<file path="config.mk">
export PLATFORM = asap7
export DESIGN_NAME = prog_sequencer
export DESIGN_NICKNAME = d
export VERILOG_FILES = /design/src/rtl/prog_seq_pkg.sv /design/src/rtl/prog_sequencer_cycle_timer.sv /design/src/rtl/prog_sequencer.sv
export SDC_FILE = /design/constraint.sdc
export NUM_CORES = 1
export LEC_CHECK = 0
export ABC_AREA = 1
export BUFFER_PORTS_ARGS = -buffer_cell BUFx2_ASAP7_75t_R
export CORE_AREA = 1.5 1.5 9.6 10.6
export CORNER = TC
export DETAILED_ROUTE_END_ITERATION = 8
export DIE_AREA = 0 0 11.1 12.1
export PLACE_DENSITY = 0.79
export RECOVER_POWER = 50
export REMOVE_ABC_BUFFERS = 1
export SLEW_MARGIN = 20
export SYNTH_ARGS = -nofsm -noshare
export SYNTH_HDL_FRONTEND = slang
export SYNTH_SLANG_ARGS = --single-unit
</file>
<file path="constraint.sdc">
# times in ps, capacitances in fF
create_clock -name Clk -period 344 [get_ports Clk]
set_input_delay 0 -clock Clk [delete_from_list [all_inputs] [get_ports Clk]]
set_output_delay 0 -clock Clk [all_outputs]
set_load 0.5 [all_outputs]
</file>
<file path="src/rtl/prog_seq_pkg.sv">
// Shared state encoding and default parameters for the program run sequencer.
package prog_seq_pkg;

  typedef enum logic [2:0] {
    IDLE,
    RESET_CORE,
    START,
    RUN,
    DONE
  } seq_state_t;

  localparam int DEF_NUM_PROGS      = 3;
  localparam int DEF_RESET_CYCLES   = 2;
  localparam int DEF_START_CYCLES   = 1;
  localparam int DEF_CNT_W          = 16;
  localparam int DEF_TIMEOUT_CYCLES = 16'hFFFF;

endpackage

</file>
<file path="src/rtl/prog_sequencer_cycle_timer.sv">
// Up-counter with synchronous clear (priority over enable) and equality compare against term.
// hit is combinational from the registered count; no flow control.
module cycle_timer #(
  parameter int CNT_W = 16
) (
  input  logic             clk,
  input  logic             rst_n,
  input  logic             clr,
  input  logic             en,
  input  logic [CNT_W-1:0] term,
  output logic [CNT_W-1:0] count,
  output logic             hit
);

  always_ff @(posedge clk or negedge rst_n) begin
    if (!rst_n) begin
      count <= '0;
    end else if (clr) begin
      count <= '0;
    end else if (en) begin
      count <= count + CNT_W'(1);
    end
  end

  assign hit = (count == term);

endmodule

</file>
<file path="src/rtl/prog_sequencer.sv">
// Drives core Reset/Start, times each run until CoreAck or timeout, optionally auto-runs all programs.
// Outputs decode from registered state only; Go is taken in IDLE alone, Abort wins everywhere.
module prog_sequencer
  import prog_seq_pkg::*;
#(
  parameter int NUM_PROGS      = DEF_NUM_PROGS,
  parameter int RESET_CYCLES   = DEF_RESET_CYCLES,
  parameter int START_CYCLES   = DEF_START_CYCLES,
  parameter int CNT_W          = DEF_CNT_W,
  parameter int TIMEOUT_CYCLES = DEF_TIMEOUT_CYCLES,
  parameter int PW             = (NUM_PROGS > 1) ? $clog2(NUM_PROGS) : 1
) (
  input  logic             Clk,
  input  logic             Reset_n,
  input  logic             Go,
  input  logic             RunAll,
  input  logic [PW-1:0]    ProgSel,
  input  logic             Abort,
  input  logic             CoreAck,
  output logic             CoreReset,
  output logic             CoreStart,
  output logic [PW-1:0]    ProgIdx,
  output logic             Busy,
  output logic             Done,
  output logic             Timeout,
  output logic [CNT_W-1:0] CycleCount
);

  localparam logic [PW-1:0]    LAST_IDX  = PW'(NUM_PROGS - 1);
  localparam logic [CNT_W-1:0] RST_TERM  = CNT_W'(RESET_CYCLES - 1);
  localparam logic [CNT_W-1:0] STRT_TERM = CNT_W'(START_CYCLES - 1);
  localparam logic [CNT_W-1:0] TO_TERM   = CNT_W'(TIMEOUT_CYCLES);

  seq_state_t       state;
  seq_state_t       next_state;
  logic             mode_all;
  logic             tmr_clr;
  logic             tmr_hit;
  logic [CNT_W-1:0] tmr_term;
  logic [CNT_W-1:0] tmr_cnt;

  always_ff @(posedge Clk or negedge Reset_n) begin
    if (!Reset_n) begin
      state <= IDLE;
    end else begin
      state <= next_state;
    end
  end

  always_comb begin
    next_state = state;
    if (Abort) begin
      next_state = IDLE;
    end else begin
      case (state)
        IDLE:       if (Go) next_state = RESET_CORE;
        RESET_CORE: if (tmr_hit) next_state = START;
        START:      if (tmr_hit) next_state = RUN;
        RUN:        if (CoreAck || tmr_hit) next_state = DONE;
        DONE:       next_state = (mode_all && (ProgIdx < LAST_IDX)) ? RESET_CORE : IDLE;
        default:    next_state = IDLE;
      endcase
    end
  end

  always_comb begin
    CoreReset = 1'b1;
    CoreStart = 1'b0;
    Busy      = 1'b1;
    Done      = 1'b0;
    case (state)
      IDLE:       Busy = 1'b0;
      RESET_CORE: CoreReset = 1'b1;
      START: begin
        CoreReset = 1'b0;
        CoreStart = 1'b1;
      end
      RUN:        CoreReset = 1'b0;
      DONE:       Done = 1'b1;
      default:    Busy = 1'b0;
    endcase
  end

  // One timer serves every phase: the dwell terms are N-1 because the count starts at 0 on entry.
  always_comb begin
    tmr_term = '1;
    case (state)
      RESET_CORE: tmr_term = RST_TERM;
      START:      tmr_term = STRT_TERM;
      RUN:        tmr_term = TO_TERM;
      default:    tmr_term = '1;
    endcase
  end

  assign tmr_clr = (next_state != state) || (state == IDLE) || (state == DONE);

  cycle_timer #(
    .CNT_W(CNT_W)
  ) u_timer (
    .clk   (Clk),
    .rst_n (Reset_n),
    .clr   (tmr_clr),
    .en    (1'b1),
    .term  (tmr_term),
    .count (tmr_cnt),
    .hit   (tmr_hit)
  );

  always_ff @(posedge Clk or negedge Reset_n) begin
    if (!Reset_n) begin
      ProgIdx    <= '0;
      mode_all   <= 1'b0;
      CycleCount <= '0;
      Timeout    <= 1'b0;
    end else begin
      if ((state == IDLE) && Go && !Abort) begin
        mode_all <= RunAll;
        if (RunAll) begin
          ProgIdx <= '0;
        end else begin
          ProgIdx <= (ProgSel > LAST_IDX) ? LAST_IDX : ProgSel;
        end
      end
      // Ack outranks the timeout compare when both land in the same cycle.
      if ((state == RUN) && (next_state == DONE)) begin
        CycleCount <= tmr_cnt;
        Timeout    <= !CoreAck;
      end
      if ((state == DONE) && (next_state == RESET_CORE)) begin
        ProgIdx <= ProgIdx + PW'(1);
      end
    end
  end

endmodule

</file>
Yosys cells after proc, flatten, opt, wreduce, memory -nomap -nowiden
Index checks and enable logic that the tools add are counted.

storage, ports and cells
  word-level logic and storage cells = 49
  input port bits = 8
  register bits = 39
  output and inout bits = 23

operators by class
  add/subtract/negate cells = 2
  order comparisons = 2
  equal/unequal tests = 8
  reductions and logical operators = 14
  muxes and demuxes = 17

operator list
  kind                                            count
  case mux 16 bit (2 select lines)                1
  adder 16 x 1 -> 16 bit (second input constant)  1
  == test 16 bit                                  1
  2-to-1 mux 16 bit                               1
  2-to-1 mux 3 bit                                5
  case mux 3 bit (5 select lines)                 1
  2-to-1 mux 2 bit                                4
  == test 3 x 1 -> 1 bit (second input constant)  2
  == test 3 x 2 -> 1 bit (second input constant)  2
  == test 3 bit (second input constant)           2
  logical AND 1 bit                               5
  2-to-1 mux 1 bit                                5
  OR reduction 4 bit                              1
  logical NOT 3 bit                               1
  logical OR 1 bit                                3
  != test 3 bit                                   1
  adder 2 x 1 -> 2 bit (second input constant)    1
  > comparator 2 bit (second input constant)      1
  logical NOT 1 bit                               2
  < comparator 2 bit (second input constant)      1
  nonzero test 2 bit                              1
  OR reduction 2 bit                              1

Logic depth before layout (Yosys ltp)
Gate-level depths: netlist (run 1).

  depth in word-level cells = 11
  gate-level depth with buffers = 15
  depth with buffers taken out = 13

By module
A second synthesis (run 1) with hierarchy kept.

second synthesis, totals
  cell total of the unflattened synthesis = 302
  area, all modules = 39.133 um^2

by module, submodules not included
  module          cells each  area an instance (um^2)  sequential area each (um^2)  times used
  cycle_timer     150         19.581                   6.065                        1
  prog_sequencer  152         19.552                   8.719                        1

Least setup slack after synthesis (run 1)
No wires, ideal clock.

  path type = reg-to-reg
  from = register state[2]
  to = register u_timer.count[10]
  arrival = 343.0 ps
  data required time = 320.8 ps
  cell stages (with the launch flop) = 13
  period minus slack after synthesis = 366.3 ps
  library setup time = 23.2 ps
  buffers on the path = 1
  slack = -22.3 ps
  cells stage by stage = DFFASRHQNx1 INVx2 NOR2x2 AND2x4 NOR2x1 AOI21x1 NOR2x2 AOI21x1 NAND2x1 OAI21x1 XOR2x2 BUFx12f NOR3x2

between the ends
  word-level cells in the longest chain between the ends = 11
  elaborated cells on any way between the ends = 18
  classes of those cells = eq/ne (6); mux (8); reduce/logical (4)

ends and longest elaborated chain
  item                                                                     line                                        RTL
  start: declaration                                                       prog_sequencer.sv:34                        seq_state_t state;
  start signal: assignment                                                 prog_sequencer.sv:46                        state <= next_state;
  == test 3 x 2 -> 1 bit / == test 3 x 1 -> 1 bit (equally long branches)  prog_sequencer.sv:55, prog_sequencer.sv:87
  case mux 16 bit (2 select lines)                                         prog_sequencer.sv:87                        case (state)
  == test 16 bit                                                           prog_sequencer_cycle_timer.sv:25            assign hit = (count == term);
  logical OR 1 bit                                                         prog_sequencer.sv:59                        RUN: if (CoreAck || tmr_hit) next_state = DONE;
  2-to-1 mux 3 bit                                                         prog_sequencer.sv:59
  case mux 3 bit (5 select lines)                                          prog_sequencer.sv:55                        case (state)
  2-to-1 mux 3 bit                                                         prog_sequencer.sv:52                        if (Abort) begin
  != test 3 bit                                                            prog_sequencer.sv:95                        assign tmr_clr = (next_state != state) || (state == IDLE) || (state == DONE);
  logical OR 1 bit                                                         prog_sequencer.sv:95
  logical OR 1 bit (*)                                                     prog_sequencer.sv:95
  2-to-1 mux 16 bit (*)                                                    prog_sequencer_cycle_timer.sv:18            end else if (clr) begin
  end signal: assignment                                                   prog_sequencer_cycle_timer.sv:21            count <= count + CNT_W'(1);
  end: declaration                                                         prog_sequencer_cycle_timer.sv:11            output logic [CNT_W-1:0] count,

Mark *: on every way between the ends. The rest lies on a longest branch, timed or not.
A chain may end at the register's enable or synchronous reset.

Final worst setup path (run 1)
  from = register state[2]
  to = register u_timer.count[4]

between the ends
  word-level cells in the longest chain between the ends = 11
  elaborated cells on any way between the ends = 18
  classes of those cells = eq/ne (6); mux (8); reduce/logical (4)

ends and longest elaborated chain
  item                                                                     line                                        RTL
  == test 3 x 2 -> 1 bit / == test 3 x 1 -> 1 bit (equally long branches)  prog_sequencer.sv:55, prog_sequencer.sv:87
  case mux 16 bit (2 select lines)                                         prog_sequencer.sv:87
  == test 16 bit                                                           prog_sequencer_cycle_timer.sv:25
  logical OR 1 bit                                                         prog_sequencer.sv:59
  2-to-1 mux 3 bit                                                         prog_sequencer.sv:59
  case mux 3 bit (5 select lines) (*)                                      prog_sequencer.sv:55
  2-to-1 mux 3 bit (*)                                                     prog_sequencer.sv:52
  named net next_state[1]                                                  prog_sequencer.sv:35                        seq_state_t next_state;
  != test 3 bit (*)                                                        prog_sequencer.sv:95
  logical OR 1 bit (*) (2 in a row)                                        prog_sequencer.sv:95
  2-to-1 mux 16 bit (*)                                                    prog_sequencer_cycle_timer.sv:18

The timed path passes the listed nets; every way through them passes the cells marked *.

==> qor.txt, run 1 <==
routed len/inst: 1.43 um
WS Path Type: reg -> reg
Reg clk slew, reported paths: 34 ps
Final #Nets: 376
Pleak: 37.6 nW
unrepaired setup endpoints after global routing: yes
Most used DFF post-synth: DFFASRHQNx1
worst skew pair latency: 53 ps
Setup crit start kind: flip-flop
fillers: 381
crit end category: flip-flop
Netlist Area Pre-Place: 36.8 um2
n_diodes: 0
Worst Path Required: 380 ps
vias after detailed routing: 2438
Die X: 11.1 um
Setup Viol. Count Final: 13
root buffer cell: BUFx2
P&R area growth vs syn: 27.2%
Worst slew margin: 46.5%
Starting Density: 51.4%
DP Wirelength: 472 um
fin crit share: 102%
worst hold margin: 1.21 ps
Remaining DRCs: 0
kind of cell adding the most delay to the critical path: simple AND/OR/NAND/NOR gates
Power per Cell Area: 5070 mW/mm2
area occupied by multi-input gates: 18.7 um2
Final Critical Period: 350 ps
H-tree levels: 2
CP Buf/Inv Count: 4
final setup margin: -5.61 ps
failing checks: setup timing
pin count of the biggest net entering global routing: 40
Longest Clk Path Bufs: 2
vias per inst: 5.60
grt total ovfl: 0
crit-path most repeated cell: AOI21x1
number of library cell types mapped by synthesis: 30
IO Port Bufs: 30
status: finished with violations
slowest stage cell, crit path: DFFASRHQNx1
Core Rows: 33
worst hold path type: in -> reg
maximum vdd drop: 2.03 mV
Achievable Freq: 2860 MHz
antenna-violating nets left: 0
GRT Total Usage: 6.03%
Async SR Flop Fraction: 100%
clk sinks: 39
Routed WL: 622 um
Final Hold Vio Count: 0
register bit total from synthesis: 39
CP max FO: 9
Worst Tran Pin Value: 171 ps
critical path's largest stage delay: 79 ps
Seq. cell area: 14.8 um2
worst path cell trace: INVx2 > NOR2x2 > AND2x4 > NOR2x2 > AOI21x1 > INVx1 > AOI21x1 > NAND2x1 > AOI21x1 > INVx2 > NAND2x1 > NAND2x2 > BUFx12f > NOR3x1
Ports: 31
RD Place Congestion: 0.529
Die ar.: 134 um2
CTS tree: built
CTS Buf Count: 5
Die Y: 12.1 um
max cap viols: 0
Slew Limit Fails: 0
Design Power: 0.237 mW
WP data arrival: 386 ps
Place WS: -2.32 ps
global-route wire length before repair: 1080 um
Avg Cell Area, Syn: 0.145 um2
Syn Inst Count: 254
vias in the first global route: 2288
share of cells above drive strength 1: 35.2%
synth warn: 1
TritonRoute pass-1 iters: 3
Core Box Area: 71.7 um2
setup TNS: -51.0 ps
Seq/Total Area, Yosys: 40.1%
1st-iter DRT viols: 41
Worst Skew: 4.87 ps
-- cells in the final DEF (no fill, tap or decap), types with 3 or more instances in the layout --
master	netlist	routed
BUFx3	3	32
XOR2x2	10	10
AND3x1	8	8
NOR3x2	10	10
OAI21x1	8	8
NAND2x1	23	23
AO21x1	20	20
NOR2x2	4	5
NOR3x1	8	8
BUFx6f	2	3
NOR2x1	32	31
INVx1	45	45
DFFASRHQNx1	39	39
TIEHIx1	1	39
BUFx2	4	49
AOI21x1	10	10
NAND2x2	5	5
NAND3x1	3	3
AND2x2	5	5
-- repair_timing --
item	in CTS	in global routing
hold buffers	13	0
resized for setup	3	0
endpoints found under the hold margin	45	0
setup endpoints to repair	14	16
setup buffers	1	2
pin swaps	1	3
-- synthesized netlist by cell type, drive strengths merged, types with 2 or more instances --
library cell	instances	area (um2)
AO32	2	0.233
BUF	11	1.31
XNOR2	2	0.321
NAND3	3	0.481
AO21	20	1.75
NOR2	36	3.38
NAND2	28	2.74
XOR2	10	1.60
AND2	6	0.583
AND3	8	0.700
OAI21	8	0.933
INV	47	2.08
AOI21	10	1.17
DFFASRHQN	39	14.8
NOR3	18	4.20
-- per-layer routing --
metal / global-route usage [%] / up-vias / wire length (um)
M3: 12.5 / 99 / 321
M4: 2.00 / 22 / 42
M1: - / 962 / -
M2: 12.9 / 1355 / 237
M5: 1.91 / 0 / 20
M6: 0 / 0 / 0
M7: 0 / - / 0
-- flip-flops by register name, indices dropped and copies added, names as in the netlist --
| signal | flops |
|---|---|
| u_timer.count | 16 |
| Timeout | 1 |
| mode_all | 1 |
| state | 3 |
| CycleCount | 16 |
| ProgIdx | 2 |
-- metrics by stage --
step | cells | utilization (%) | instance area [um2]
2_1_floorplan | 281 | - | 37.2
3_3_place_gp | 411 | 62.2 | 44.6
3_5_place_dp | 411 | 62.2 | 44.6
4_1_cts | 433 | 65.1 | 46.7
5_1_grt | 435 | 65.4 | 46.9
6_report | 435 | 65.4 | 46.9
-- path summary, 6_finish.rpt --
path                            start               end  slack, ps  cells past startpoint
max                          state[2]  u_timer.count[4]         -6                     14
min                        ProgSel[1]        ProgIdx[0]          1                      6
max reg2reg                  state[2]  u_timer.count[4]         -6                     14
min reg2reg                  mode_all          mode_all         58                      1
max in group asynchronous     Reset_n          mode_all        302                      3
min in group asynchronous     Reset_n     CycleCount[6]          4                      3
-- power by group --
| part | switching, mW | internal, mW | leakage [nW] |
|---|---|---|---|
| combinational | 0.0467 | 0.0285 | 31.2 |
| clock | 0.0431 | 0.0370 | 0.887 |
| sequential | 0.00287 | 0.0793 | 5.57 |
| total | 0.0926 | 0.145 | 37.6 |
-- final cells by class --
cell class | count | area share (%)
clock buffers | 8 | 1.68
inverters | 47 | 4.45
multi-input cells | 156 | 39.9
flip-flops and latches | 39 | 31.5
well taps | 66 | 4.11
tie cells | 39 | 3.64
repair buffers | 80 | 14.7
-- worst min-delay path: cells and delay by family --
kind | cells | cell delay, ps
AOI/OAI and AO/OA | 3 | 39
buffers and inverters | 3 | 36
-- cell families (layout without fill, tap and decap cells) --
logic type | count (synthesis) | count (layout) | synth area share, %
other | 1 | 39 | 0.119
xor gates and xnor gates | 12 | 12 | 5.22
and+or+nand+nor | 102 | 102 | 33.6
buffers and inverters | 58 | 135 | 9.22
AOI/OAI and AO/OA | 42 | 42 | 11.8
DFF | 39 | 39 | 40.1
No activity file was read; power rests on OpenSTA's default activity.
==> run 2: changes to the inputs <==
--- a/config.mk
+++ b/config.mk
@@ -6,11 +6,11 @@
 export NUM_CORES = 1
 export LEC_CHECK = 0
 export ABC_AREA = 1
-export BUFFER_PORTS_ARGS = -buffer_cell BUFx2_ASAP7_75t_R
-export CORE_AREA = 1.5 1.5 9.6 10.6
+export CORE_AREA = 1.5 1.5 9.3 10.3
 export CORNER = TC
 export DETAILED_ROUTE_END_ITERATION = 8
-export DIE_AREA = 0 0 11.1 12.1
+export DIE_AREA = 0 0 10.8 11.8
+export DONT_BUFFER_PORTS = 1
 export PLACE_DENSITY = 0.79
 export RECOVER_POWER = 50
 export REMOVE_ABC_BUFFERS = 1
==> run 2 against run 1 <==
  * The flow still finishes with violations (setup timing)
  * Critical path depth rose by 1
  * Sequential share of layout area rose by 0.87 points
  * Flip-flop and latch count did not move
  * Clock power increased by 2.6%
  * Die area decreased by 5.1%
  * Design area shrank 2.7%
  * Clock-buffer cell count fell by 1
  * Core utilization increased by 2.5 points
  * Register-to-register slack better by 4 ps
  * Non-clock buffer count is 19 lower
  * Global-route usage grew 0.18 points
  * Combinational power fell by 0.8%
==> qor.txt, run 2 (synthesized netlist as in run 1, its figures left out) <==
max cap viols: 0
status: finished with violations
Slew Limit Fails: 0
CP max FO: 8
P&R area growth vs syn: 23.8%
commonest non-fill, non-tap cell in the layout: INVx1
global-route wire length before repair: 1020 um
highest-count cells in the layout ignoring fill and taps: 45 x INVx1, 39 x DFFASRHQNx1, 39 x TIEHIx1
root buffer cell: BUFx2
final setup margin: -1.64 ps
vias in the first global route: 2290
n_diodes: 0
failing checks: setup timing
antenna-violating nets left: 0
Worst Path Required: 380 ps
routed len/inst: 1.46 um
Die X: 10.8 um
Logic pwr share: 31.3%
worst skew pair latency: 54 ps
Pleak: 36.0 nW
biggest registers after layout: CycleCount x16, u_timer.count x16, state x3
worst hold margin: 3.38 ps
slowest stage cell, crit path: DFFASRHQNx1
GRT Total Usage: 6.21%
IO Port Bufs: 0
Design Power: 0.238 mW
Clk pwr share: 34.5%
Die ar.: 127 um2
NetSw: 0.0934 mW
Routed WL: 605 um
sw frac: 39.2%
maximum vdd drop: 3.39 mV
CTS Buf Count: 5
Final Hold Vio Count: 0
1st-iter DRT viols: 41
TritonRoute pass-1 iters: 2
Final #Nets: 357
post-route cell area: 45.6 um2
crit-path most repeated cell: NAND2x2
Starting Density: 54.8%
worst hold path type: in -> async
clk sinks: 39
Core Box Area: 67.2 um2
Power per Cell Area: 5230 mW/mm2
Longest Clk Path Bufs: 2
Setup Viol. Count Final: 4
worst path cell trace: BUFx6f > NAND2x2 > NOR2x2 > NAND2x2 > OAI21x1 > INVx1 > NOR2x1 > AOI21x1 > NAND2x1 > AOI21x1 > INVx2 > NAND2x2 > NAND2x2 > BUFx12f > NOR3x2
Remaining DRCs: 0
WP data arrival: 382 ps
Place WS: -3.70 ps
WS Path Type: reg -> reg
Reg clk slew, reported paths: 37 ps
Ports: 31
vias after detailed routing: 2344
share of cells above drive strength 1: 31.7%
Die Y: 11.8 um
placed inst area: 42.2 um2
internal cell power: 0.145 mW
Setup crit start kind: flip-flop
Core Rows: 32
CTS tree: built
vias per inst: 5.66
R2R Path Start: state[2]
RD Place Congestion: 0.532
H-tree levels: 2
Worst Tran Pin Value: 169 ps
critical path's largest stage delay: 74 ps
grt total ovfl: 0
pin count of the biggest net entering global routing: 40
unrepaired setup endpoints after global routing: yes
Worst slew margin: 47.3%
DP Wirelength: 454 um
Achievable Freq: 2890 MHz
Critical path origin: state[2]
R2R setup slack: -2 ps
crit end category: flip-flop
Worst Skew: 6.26 ps
Final Critical Period: 346 ps
Sequential Power Share: 34.2%
fin crit share: 100%
==> run 2: cell count changes in the layout (fill, tap and decap cells not counted) <==
| cell | previous run | this run |
|---|---|---|
| NOR2x2 | 5 | 4 |
| NAND2x1 | 23 | 22 |
| NOR2x1 | 31 | 32 |
| INVx3 | 0 | 1 |
| BUFx8 | 2 | 1 |
| BUFx6f | 3 | 5 |
| BUFx2 | 49 | 26 |
| BUFx10 | 0 | 1 |
| NAND2x2 | 5 | 6 |
| BUFx3 | 32 | 33 |
==> run 2: critical path: cells and delay by family (launching register included) <==
kind | cells | cell delay (ps)
compound gates | 3 | 54
buf+inv | 4 | 81
flops | 1 | 74
simple gates | 8 | 112
==> run 2: power groups by stage <==
stage          combinational [mW]  sequential, mW  clock, mW
2_1_floorplan              0.0447          0.0858          0
3_3_place_gp               0.0602          0.0843          0
3_5_place_dp               0.0607          0.0844          0
4_1_cts                    0.0719          0.0814     0.0837
5_1_grt                    0.0785          0.0816     0.0873
6_report                   0.0747          0.0815     0.0822
==> run 2: final cells by class <==
cell class | instances | area [um2]
fillers | 330 | 21.6
multi-input cells | 156 | 18.7
flip-flops and latches | 39 | 14.8
repair buffers | 61 | 5.67
inverters | 47 | 2.08
well taps | 64 | 1.87
tie cells | 39 | 1.71
clock buffers | 7 | 0.744
clock inverters | 1 | 0.0729
==> run 2: per-layer routing <==
layer | global-route usage, % | wire, um
M2 | 13.0 | 215
M5 | 1.90 | 20
M4 | 1.75 | 49
M6 | 0 | 0
M7 | 0 | 0
M3 | 13.4 | 320
==> run 2: repair_timing <==
| item | 4_1_cts | 5_1_grt |
|---|---|---|
| gates resized for setup | 4 | 4 |
| setup buffers | 3 | 4 |
| hold buffers | 21 | 0 |
| pin swaps | 2 | 8 |
| hold endpoints to repair | 48 | 0 |
| endpoints found under the setup margin | 16 | 16 |
==> run 2: metrics by stage <==
stage | cells | setup TNS [ps] | util, %
global placement | 378 | -0.627 | 62.9
CTS | 410 | -0.891 | 67.1
floorplan | 281 | -1480 | -
global route | 414 | -175 | 67.9
detailed placement | 378 | -39.4 | 62.9
finish | 414 | -4.52 | 67.9
==> run 2: final timing paths <==
path | end | cells after the start
setup / recovery | u_timer.count[5] | 15
hold / removal | CycleCount[14] | 3
setup reg to reg | u_timer.count[5] | 15
hold reg to reg | CycleCount[15] | 2
max in group asynchronous | state[0] | 3
min in group Clk | mode_all | 5
==> run 3: changes to the inputs <==
--- a/config.mk
+++ b/config.mk
@@ -13,7 +13,6 @@
 export DONT_BUFFER_PORTS = 1
 export PLACE_DENSITY = 0.79
 export RECOVER_POWER = 50
-export REMOVE_ABC_BUFFERS = 1
 export SLEW_MARGIN = 20
 export SYNTH_ARGS = -nofsm -noshare
 export SYNTH_HDL_FRONTEND = slang
==> run 3 against run 2 <==
  * The run still ends with setup timing unresolved
  * Worst hold slack got worse by 2.5 ps
  * Clock-buffer cell count unchanged
  * Combinational power increased by 4.3%
  * Design area increased by 0.32%
  * Total power increased by 1.6%
  * Die area unchanged
  * Sequential share of layout area decreased by 0.10 points
  * First-iteration DRC count decreased by 24%
  * Largest cell class unchanged
  * Largest power group unchanged
==> qor.txt, run 3 (synthesized netlist as in run 1, its figures left out) <==
failing checks: setup timing
Worst Path Required: 379 ps
Worst slew margin: 46.4%
Sequential Power Share: 33.6%
Die Y: 11.8 um
Ports: 31
WP data arrival: 387 ps
Power per Cell Area: 5290 mW/mm2
IO Port Bufs: 0
Worst Skew: 5.86 ps
Logic pwr share: 32.2%
Final Hold Vio Count: 0
H-tree levels: 2
biggest registers after layout: CycleCount x16, u_timer.count x16, state x3
Clk pwr share: 34.2%
Reg clk slew, reported paths: 39 ps
Pleak: 35.8 nW
worst hold path type: in -> async
CP max FO: 4
Final #Nets: 357
Starting Density: 54.8%
Final Critical Period: 352 ps
Die ar.: 127 um2
TritonRoute pass-1 iters: 2
post-route cell area: 45.8 um2
vias after detailed routing: 2352
root buffer cell: BUFx2
Achievable Freq: 2840 MHz
status: finished with violations
grt total ovfl: 0
share of cells above drive strength 1: 32.6%
n_diodes: 0
commonest non-fill, non-tap cell in the layout: INVx1
CTS tree: built
DR WL M3: 342 um
vias in the first global route: 2307
internal cell power: 0.146 mW
DR WL M4: 48 um
NetSw: 0.0959 mW
clk sinks: 39
maximum vdd drop: 2.31 mV
vias per inst: 5.68
GRT Total Usage: 6.69%
worst skew pair latency: 55 ps
WS Path Type: reg -> reg
Remaining DRCs: 0
max cap viols: 0
WL M2: 230 um
antenna-violating nets left: 0
placed inst area: 42.2 um2
Core Rows: 32
Design Power: 0.242 mW
Die X: 10.8 um
Worst Tran Pin Value: 172 ps
pin count of the biggest net entering global routing: 40
1st-iter DRT viols: 31
top sig layer: M5
routed len/inst: 1.58 um
crit end category: flip-flop
Setup crit start kind: flip-flop
Slew Limit Fails: 0
highest-count cells in the layout ignoring fill and taps: 44 x INVx1, 39 x DFFASRHQNx1, 39 x TIEHIx1
CTS Buf Count: 5
sw frac: 39.6%
P&R area growth vs syn: 24.2%
final setup margin: -8.00 ps
unrepaired setup endpoints after global routing: yes
RD Place Congestion: 0.587
fillers: 331
Routed WL: 653 um
DP Wirelength: 477 um
Core Box Area: 67.2 um2
Longest Clk Path Bufs: 2
fin crit share: 102%
Setup Viol. Count Final: 16
global-route wire length before repair: 1080 um
[run 3: layout make-up]
cell class | instances | area, um2 | area share [%]
multi-input combinational | 156 | 18.9 | 41.2
sequential | 39 | 14.8 | 32.3
timing repair buffer | 61 | 5.61 | 12.3
inverter | 47 | 2.10 | 4.59
tap | 64 | 1.87 | 4.08
tie | 39 | 1.71 | 3.73
clock buffer | 7 | 0.744 | 1.63
clock inverter | 1 | 0.0729 | 0.159
[run 3: final timing paths]
check                         startpoint                 to  slack (ps)  depth (start not counted)
min reg2reg                CycleCount[8]      CycleCount[8]          69                          2
min in group Clk                      Go           mode_all           5                          5
max in group asynchronous        Reset_n  u_timer.count[15]         300                          3
max reg2reg                     state[2]  u_timer.count[15]          -8                         14
max                             state[2]  u_timer.count[15]          -8                         14
min                              Reset_n      CycleCount[7]         0.9                          3
[run 3: power by group through the flow]
stage               sequential [mW]  clock (mW)  combinational, mW
finish                       0.0814      0.0828             0.0779
global placement             0.0850           0             0.0622
global route                 0.0816      0.0862             0.0813
floorplan                    0.0842           0             0.0544
CTS                          0.0814      0.0829             0.0759
detailed placement           0.0851           0             0.0626
[run 3: repair_timing]
item | in CTS | in global routing
endpoints found under the hold margin | 45 | 0
endpoints found under the setup margin | 16 | 31
setup buffers | 6 | 2
pin swaps | 12 | 6
hold buffers | 21 | 0
resized for setup | 6 | 2
[run 3: layer usage]
metal  track usage (%)  up-vias
M4                1.49       33
M7                   0        -
M5                2.72        0
M2                14.1     1277
M1                   -      921
M6                   0        0
M3                14.2      121
[run 3: critical path, stage by stage, from the launching register on]
cell and delay [ps]:
DFFASRHQNx1 81, INVx2 19, NOR2x2 17, AND2x4 23
NOR2x2 11, AOI21x1 17, BUFx6f 22, OAI21x1 15
BUFx6f 22, NAND2x2 11, NAND2x1 14, AOI21x1 19
NAND2x2 17, BUFx4f 27, NOR3x1 14
[run 3: stage by stage]
| step | TNS [ps] | setup WS [ps] | hold WS, ps | std cells | utilization (%) |
|---|---|---|---|---|---|
| final | -91.8 | -8.00 | 0.930 | 414 | 68.1 |
| after global routing | -341 | -21.8 | 3.88 | 414 | 68.1 |
| after CTS | -22.3 | -2.90 | 1.17 | 412 | 67.6 |
| after detailed placement | -84.8 | -11.5 | -20.5 | 377 | 62.8 |
| after global placement | -41.5 | -6.89 | -20.5 | 377 | 62.8 |
| after floorplan | -194 | -19.4 | -21.2 | 292 | - |
